==> config.mk <==
export PLATFORM = asap7
export DESIGN_NAME = digit_pulse_word_receiver
export DESIGN_NICKNAME = d
export VERILOG_FILES = /design/src/rtl/digit_pulse_word_receiver.sv
export SDC_FILE = /design/constraint.sdc
export NUM_CORES = 1
export LEC_CHECK = 0
export BUFFER_PORTS_ARGS = -buffer_cell BUFx4_ASAP7_75t_R
export CAP_MARGIN = 20
export CORE_UTILIZATION = 65
export CORNER = BC
export CTS_BUF_LIST = BUFx4_ASAP7_75t_R BUFx8_ASAP7_75t_R
export CTS_CLUSTER_DIAMETER = 20
export DETAILED_ROUTE_END_ITERATION = 6
export PLACE_DENSITY = 0.87
export SLEW_MARGIN = 20
export SYNTH_ARGS = -nofsm -noshare
export SYNTH_HDL_FRONTEND = slang
export SYNTH_SLANG_ARGS = --single-unit
==> constraint.sdc <==
# times in ps, capacitances in fF
create_clock -name clk -period 701 [get_ports clk]
set_clock_uncertainty 5 [all_clocks]
set_input_delay 0 -clock clk [delete_from_list [all_inputs] [get_ports clk]]
set_output_delay 0 -clock clk [all_outputs]
set_load 1 [all_outputs]
==> src/rtl/digit_pulse_word_receiver.sv <==
// digit_pulse_word_receiver: assembles serial LSB-first digits into parallel
// words using a one-hot digit-pulse timing vector, with sync-loss detection.
module digit_pulse_word_receiver #(
    parameter int WORD_BITS  = 36,
    parameter bit ALLOW_GAPS = 1'b1,
    parameter int ERR_W      = 8
) (
    input  logic                 clk,
    input  logic                 rst,
    input  logic [WORD_BITS-1:0] digit_pulse,
    input  logic                 serial_in,
    output logic [WORD_BITS-1:0] word,
    output logic                 word_valid,
    output logic                 locked,
    output logic                 sync_err,
    output logic [ERR_W-1:0]     err_count
);

    localparam int IDX_W = (WORD_BITS > 1) ? $clog2(WORD_BITS) : 1;
    localparam logic [IDX_W-1:0] LAST = IDX_W'(WORD_BITS - 1);

    typedef enum logic {HUNT, RECV} state_t;

    state_t                 state, state_d;
    logic [WORD_BITS-1:0]   shreg, shreg_d;
    logic [IDX_W-1:0]       expected, exp_d;
    logic [IDX_W-1:0]       idx;
    logic                   is_zero, is_multi, is_one;
    logic                   load, err;

    // Classify the timing vector and find the index of the set bit
    always_comb begin
        is_zero  = (digit_pulse == '0);
        is_multi = |(digit_pulse & (digit_pulse - WORD_BITS'(1)));
        is_one   = !is_zero && !is_multi;
        idx      = '0;
        for (int i = 0; i < WORD_BITS; i++) begin
            if (digit_pulse[i]) idx = IDX_W'(i);
        end
    end

    // Next-state, digit capture and word/error decisions
    always_comb begin
        state_d = state;
        shreg_d = shreg;
        exp_d   = expected;
        load    = 1'b0;
        err     = 1'b0;
        unique case (state)
            HUNT: begin
                if (is_one && idx == '0) begin
                    shreg_d    = '0;
                    shreg_d[0] = serial_in;
                    exp_d      = IDX_W'(1);
                    state_d    = RECV;
                end
            end
            RECV: begin
                if (is_one && idx == expected) begin
                    shreg_d[idx] = serial_in;
                    if (idx == LAST) begin
                        load  = 1'b1;
                        exp_d = '0;
                    end else begin
                        exp_d = expected + IDX_W'(1);
                    end
                end else if (is_zero && ALLOW_GAPS) begin
                    state_d = RECV;
                end else begin
                    // Erroneous ONE(0) must not restart a word here
                    err     = 1'b1;
                    state_d = HUNT;
                    shreg_d = '0;
                    exp_d   = '0;
                end
            end
            default: state_d = HUNT;
        endcase
    end

    // State register
    always_ff @(posedge clk) begin
        if (rst) state <= HUNT;
        else     state <= state_d;
    end

    // Datapath registers, strobes and saturating error counter
    always_ff @(posedge clk) begin
        if (rst) begin
            shreg      <= '0;
            expected   <= '0;
            word       <= '0;
            word_valid <= 1'b0;
            sync_err   <= 1'b0;
            err_count  <= '0;
        end else begin
            shreg      <= shreg_d;
            expected   <= exp_d;
            word_valid <= load;
            sync_err   <= err;
            if (load) word <= shreg_d;
            if (err && err_count != '1) err_count <= err_count + ERR_W'(1);
        end
    end

    assign locked = (state == RECV);

endmodule

==> metrics.yaml, run 1 <==
status: "completed"
rsz0062_at_grt: "false"
grt_overflow: 0
netlist.area_leader.share_pct: 26.2
reg2regPathDepth: 7
fmax_ghz: 2.38
syn_nets: 883
path_clk_slew_ps: 19
m2_length_um: 789
synth-seq-area-share_pct: 26.2
critical_path.max_fanout: 28
relSlewSlack_pct: 50.0
portBuffers: 85
min_period_ps: 419
timing.rr.start: "expected[1]"
p_leak_nw: 70.0
syn_avg_cell_area_um2: 0.116
syn_to_final_growth_pct: 9.11
hold_viol_final: 0
maxCapViolCount: 0
synth_cell_types: 39
cts_setup_buffers: 0
finalMaxSlewViolations: 0
top_layer_used: "M6"
final_cell_mix: "OA21x2 (96), BUFx4 (96), INVx1 (89)"
route.m3.wl_um: 1120
yosysWarnings: 1
core-area_um2: 148
layout.nets: 930
power_uw: 352
grt_first_pass_wirelength_um: 3560
via_count: 8384
post_drt_via_cell_ratio: 8.50
htreeDepth: 3
setup_tns_ps: 0
timing.rr.end: "word[20]"
die_y_um: 14.3
drive_gt1_share_pct: 35.3
netlist_area_um2: 97.9
grt_max_degree: 64
critPathArrivalTime_ps: 456
holdPathStages: 4
hpwl_um: 1690
min_path_type: "primary input to register"
r2r_slack_ps: 366
ys_top_cells_by_area: "DFFHQNx1 (26%), OA21x2 (10%), NOR2x1 (5.8%), AO21x1 (5.4%), OR3x1 (4.8%)"
rows: 45
die-area_um2: 204
cp.required_ps: 738
root_buffer: "BUFx4"
crit_type: "primary input to register"
cts_sinks: 88
m4_length_um: 265
clk_latency_ps: 49
first_pass_iters: 4
place_congestion: 0.660
setup_viol: 0
start_kind: "primary input"
endpoint_kind: "register"
clockBufferDepth: 2
fill_cells: 819
max-vdd-ir-drop_v: 0.00115
ioPinCount: 86
grt_pass1_vias: 7523
cts_inserted_buffers: 9
pwr_density_cell_mw_per_mm2: 3290
cts_tree: "built"
cts_resized: 0
multiInputGateArea_um2: 63.8
first_iter_violations: 283
register_area_um2: 25.7
antenna_left: 0
synth-seq-cells: 88
crit_path_end: "word[20]"
fp.dieW_um: 14.3
drcViolationCount: 0
groute.usage.overall_pct: 13.0
tightest_slew_ps: 160
insertedDiodeCount: 0
crit_path_start: "digit_pulse[18]"
drt-wirelength-per-cell_um: 2.28
wl_um: 2250
synth_largest_area_cell: "DFFHQNx1"
synth_cells: 844
fin_crit_sh_pct: 59.8
start_util_pct: 66.1
## worst min path at each step
| stage | end | startpoint |
|---|---|---|
| after floorplan | word[35] | serial_in |
| after global placement | word[13] | rst |
| after detailed placement | word[13] | rst |
| after CTS | word[35] | serial_in |
| after global routing | word[35] | serial_in |
| final | word[35] | serial_in |
## where the power goes
part                 switching [mW]  internal [mW]  total [mW]  leakage [nW]
sequential     0.000000000000000146          0.188       0.188          14.5
clock                        0.0671         0.0414       0.109          1.11
combinational                0.0334         0.0222      0.0556          54.4
total                         0.101          0.251       0.352          70.0
## metrics by stage
| stage | cells | instance area [µm²] | setup slack [ps] | utilization (%) | hold WS (ps) |
|---|---|---|---|---|---|
| 5_1_grt | 986 | 107 | 277 | 72.1 | 3.67 |
| 4_1_cts | 986 | 107 | 293 | 72.1 | 4.25 |
| 2_1_floorplan | 844 | 97.9 | 352 | - | 18.7 |
| 3_3_place_gp | 963 | 105 | 250 | 70.7 | 26.8 |
| 3_5_place_dp | 963 | 105 | 236 | 70.7 | 26.4 |
| 6_report | 986 | 107 | 282 | 72.1 | 7.32 |
## Yosys cell counts
master    count
NAND2x1      30
AO32x2        1
AO31x2        5
OR5x1        12
AO22x1        4
OA31x2        3
INVx1        89
OA21x2       96
NAND3x1       5
AOI211x1      6
OAI21x1      13
AO221x1      20
BUFx4f        1
BUFx2        48
AOI21x1      24
AO222x2       1
NOR2x1       65
OA211x2      13
MAJx2         4
AND2x2       30
OR3x1        54
NAND2x2       1
BUFx3         6
AND5x1       23
OA33x2       11
AO32x1       11
OR2x2        28
AND4x1       11
XNOR2x2       4
OA22x2        3
OR4x1        44
XOR2x2        1
AND3x1       18
AO211x2       3
NOR3x1        2
AO21x1       61
OR4x2         2
DFFHQNx1     88
BUFx6f        3
## registers in the layout (all words and copies together), names as in the netlist
name,cells
shreg,35
sync_err,1
err_count,8
expected,6
word,36
locked,1
word_valid,1
## worst max-delay path: stages
cell	delay (ps)
BUFx4	19
OR4x1	41
OR4x1	52
OR3x1	48
OA31x2	33
OR4x1	30
OR3x1	25
OR4x1	59
NOR2x1	80
OA21x2	33
OA21x2	16
## layout make-up
type                       count  area share [%]
tap                           90            2.46
sequential                    88            24.0
multi-input combinational    609            59.7
clock buffer                  11            1.05
clock inverter                 5           0.368
inverter                      89            3.64
timing repair buffer          94            8.76
## per-layer routing
| metal | vias to the layer above | GRT usage [%] |
|---|---|---|
| M3 | 654 | 26.5 |
| M7 | - | 0 |
| M5 | 4 | 3.79 |
| M1 | 3196 | - |
| M2 | 4444 | 29.2 |
| M6 | 0 | 0 |
| M4 | 86 | 3.56 |
## cells by family after synthesis
| family | synth area share (%) |
|---|---|
| and+or+nand+nor | 31.5 |
| AOI/OAI and AO/OA | 32.3 |
| buffers and inverters | 8.65 |
| DFF | 26.2 |
| xor gates and xnor gates | 0.819 |
| adders and majority gates | 0.536 |
## timing repair
item	4_1_cts	5_1_grt
hold buffers	7	0
hold endpoints to repair	33	0
setup endpoints to repair	0	0
Note: power is estimated with default switching activity, not from simulation.
==> run 2: changes to the inputs <==
- CORE_UTILIZATION: 65 -> 61
- PLACE_DENSITY: 0.87 -> 0.82
- clock period: 701 -> 420 ps (I/O delays scaled with it)
==> run 2 against run 1 <==
Worst setup slack lost 230 ps. Hold slack lost 1.7 ps. Cell count grew 0.71%. Wire length grew 1.4%. Global-route usage shrank 0.12 points. Cell area grew 0.75%. Largest cell class unchanged.
==> metrics.yaml, run 2 (same netlist as run 1, synthesis figures left out) <==
htreeDepth: 3  # unchanged
antenna_left: 0  # unchanged
crit_type: "primary input to register"
maxCapViolCount: 0  # unchanged
rows: 46  # +2.2%
cts_tree: "built"
setup_viol: 0  # unchanged
groute.usage.overall_pct: 12.9  # -0.12 points
max-vdd-ir-drop_v: 0.00201  # +75%
layout.nets: 935  # +0.54%
root_buffer: "BUFx4"
syn_to_final_growth_pct: 9.93
endpoint_kind: "register"
cts_setup_buffers: 0  # unchanged
clk_latency_ps: 49  # about the same
first_pass_iters: 4  # unchanged
cts_resized: 0  # unchanged
fp.dieW_um: 14.7  # +2.8%
status: "completed"
portBuffers: 85  # unchanged
min_path_type: "primary input to register"
hpwl_um: 1690  # about the same
fmax_ghz: 2.75
cp.required_ps: 455  # -282 ps
instances_no_fill: 993  # +0.71%
grt_overflow: 0  # unchanged
placed_cell_area_um2: 105  # +0.47%
grt_max_degree: 56  # -13%
path_clk_slew_ps: 20  # about the same
reg_top3: "word (36), shreg (35), err_count (8)"
post_drt_via_cell_ratio: 8.43  # -0.81%
fin_crit_sh_pct: 86.7
relSlewSlack_pct: 58.5  # +8.5 points
largest_reg_flops: 36  # unchanged
start_kind: "primary input"
hold_viol_final: 0  # unchanged
critical_path.max_fanout: 18  # -36%
die_y_um: 14.7  # +2.8%
finalMaxSlewViolations: 0  # unchanged
die-area_um2: 215  # +5.6%
fill_cells: 870  # +6.2%
grt_first_pass_wirelength_um: 3670  # +3.0%
rsz0062_at_grt: "false"
p_leak_nw: 70.8  # +1.1%
placed_cells: 970  # +0.73%
start_util_pct: 62.4  # -3.6 points
first_iter_violations: 250  # -12%
critPathArrivalTime_ps: 399  # -56 ps
final_util_pct: 68.6  # -3.5 points
layout_commonest_cell: "OA21x2"
postCtsHoldBufs: 7  # unchanged
setup_tns_ps: 0  # unchanged
top_register: "word"
pwr_density_cell_mw_per_mm2: 5530  # +68%
min_period_ps: 364
wl_um: 2280  # +1.4%
design_area_um2: 108  # +0.75%
via_count: 8375  # -0.11%
place_congestion: 0.668  # +1.3%
drcViolationCount: 0  # unchanged
final_cell_mix: "OA21x2 (96), BUFx4 (94), INVx1 (89)"
insertedDiodeCount: 0  # unchanged
clockBufferDepth: 2  # unchanged
ioPinCount: 86  # unchanged
drive_gt1_share_pct: 35.6  # +0.36 points
grt_pass1_vias: 7681  # +2.1%
cts_inserted_buffers: 9  # unchanged
core-area_um2: 157  # +5.8%
drt-wirelength-per-cell_um: 2.29  # +0.71%
holdWs_ps: 5.61  # -1.71 ps
cts_sinks: 88  # unchanged
tightest_slew_ps: 133  # -27.1 ps
## run 2: cell count changes in the layout (fill, tap and decap cells not counted), sizes merged
cell     previous run  this run
BUF               105       109
CKINVDC             0         1
## run 2: final cells by class
cell class                      count  area (µm²)  share of cell area, %
Sequential cell                    88        25.7                   23.8
Clock inverter                      6       0.729                  0.677
Inverter                           89        3.89                   3.62
Tap cell                           92        2.68                   2.49
Timing Repair Buffer               99        9.80                   9.10
Multi-Input combinational cell    609        63.8                   59.3
Clock buffer                       10        1.09                   1.02
## run 2: stage by stage
stage / total power [mW] / setup WS, ps
2_1_floorplan: 0.395 / 71.5
3_3_place_gp: 0.416 / 12.5
3_5_place_dp: 0.417 / 9.54
4_1_cts: 0.596 / 65.0
5_1_grt: 0.609 / 49.9
6_report: 0.596 / 55.8
## run 2: critical path, cell delays in order
cell	delay, ps
BUFx4	20
OR4x2	40
OR4x1	50
OR3x1	30
BUFx3	20
OR2x2	18
AO21x1	18
OR3x1	25
OR4x1	58
NOR2x1	52
AO211x2	39
AO32x1	18
## run 2: worst paths after layout
| kind | from | slack [ps] | cells past startpoint | endpoint |
|---|---|---|---|---|
| worst max-delay path | digit_pulse[14] | 56 | 12 | shreg[27] |
| worst min-delay path | serial_in | 6 | 4 | word[35] |
| worst max register to register | expected[0] | 104 | 7 | word[31] |
| worst min register to register | err_count[4] | 34 | 1 | err_count[4] |
## run 2: report_power, final
part	total, mW	switching [mW]	internal, mW	leakage [nW]
logic	0.0936	0.0563	0.0373	55.1
registers	0.313	0.000000000000000248	0.313	14.5
clock network	0.189	0.117	0.0712	1.21
## run 2: per-layer routing
layer	track usage [%]	share of wire, %	wire length [µm]	vias up
M1	-	-	-	3206
M4	3.76	12	262	97
M5	3.47	3.6	81	6
M6	0	0.22	5	0
M7	0	0	0	-
M2	29.9	36	830	4464
M3	25.5	48	1100	602
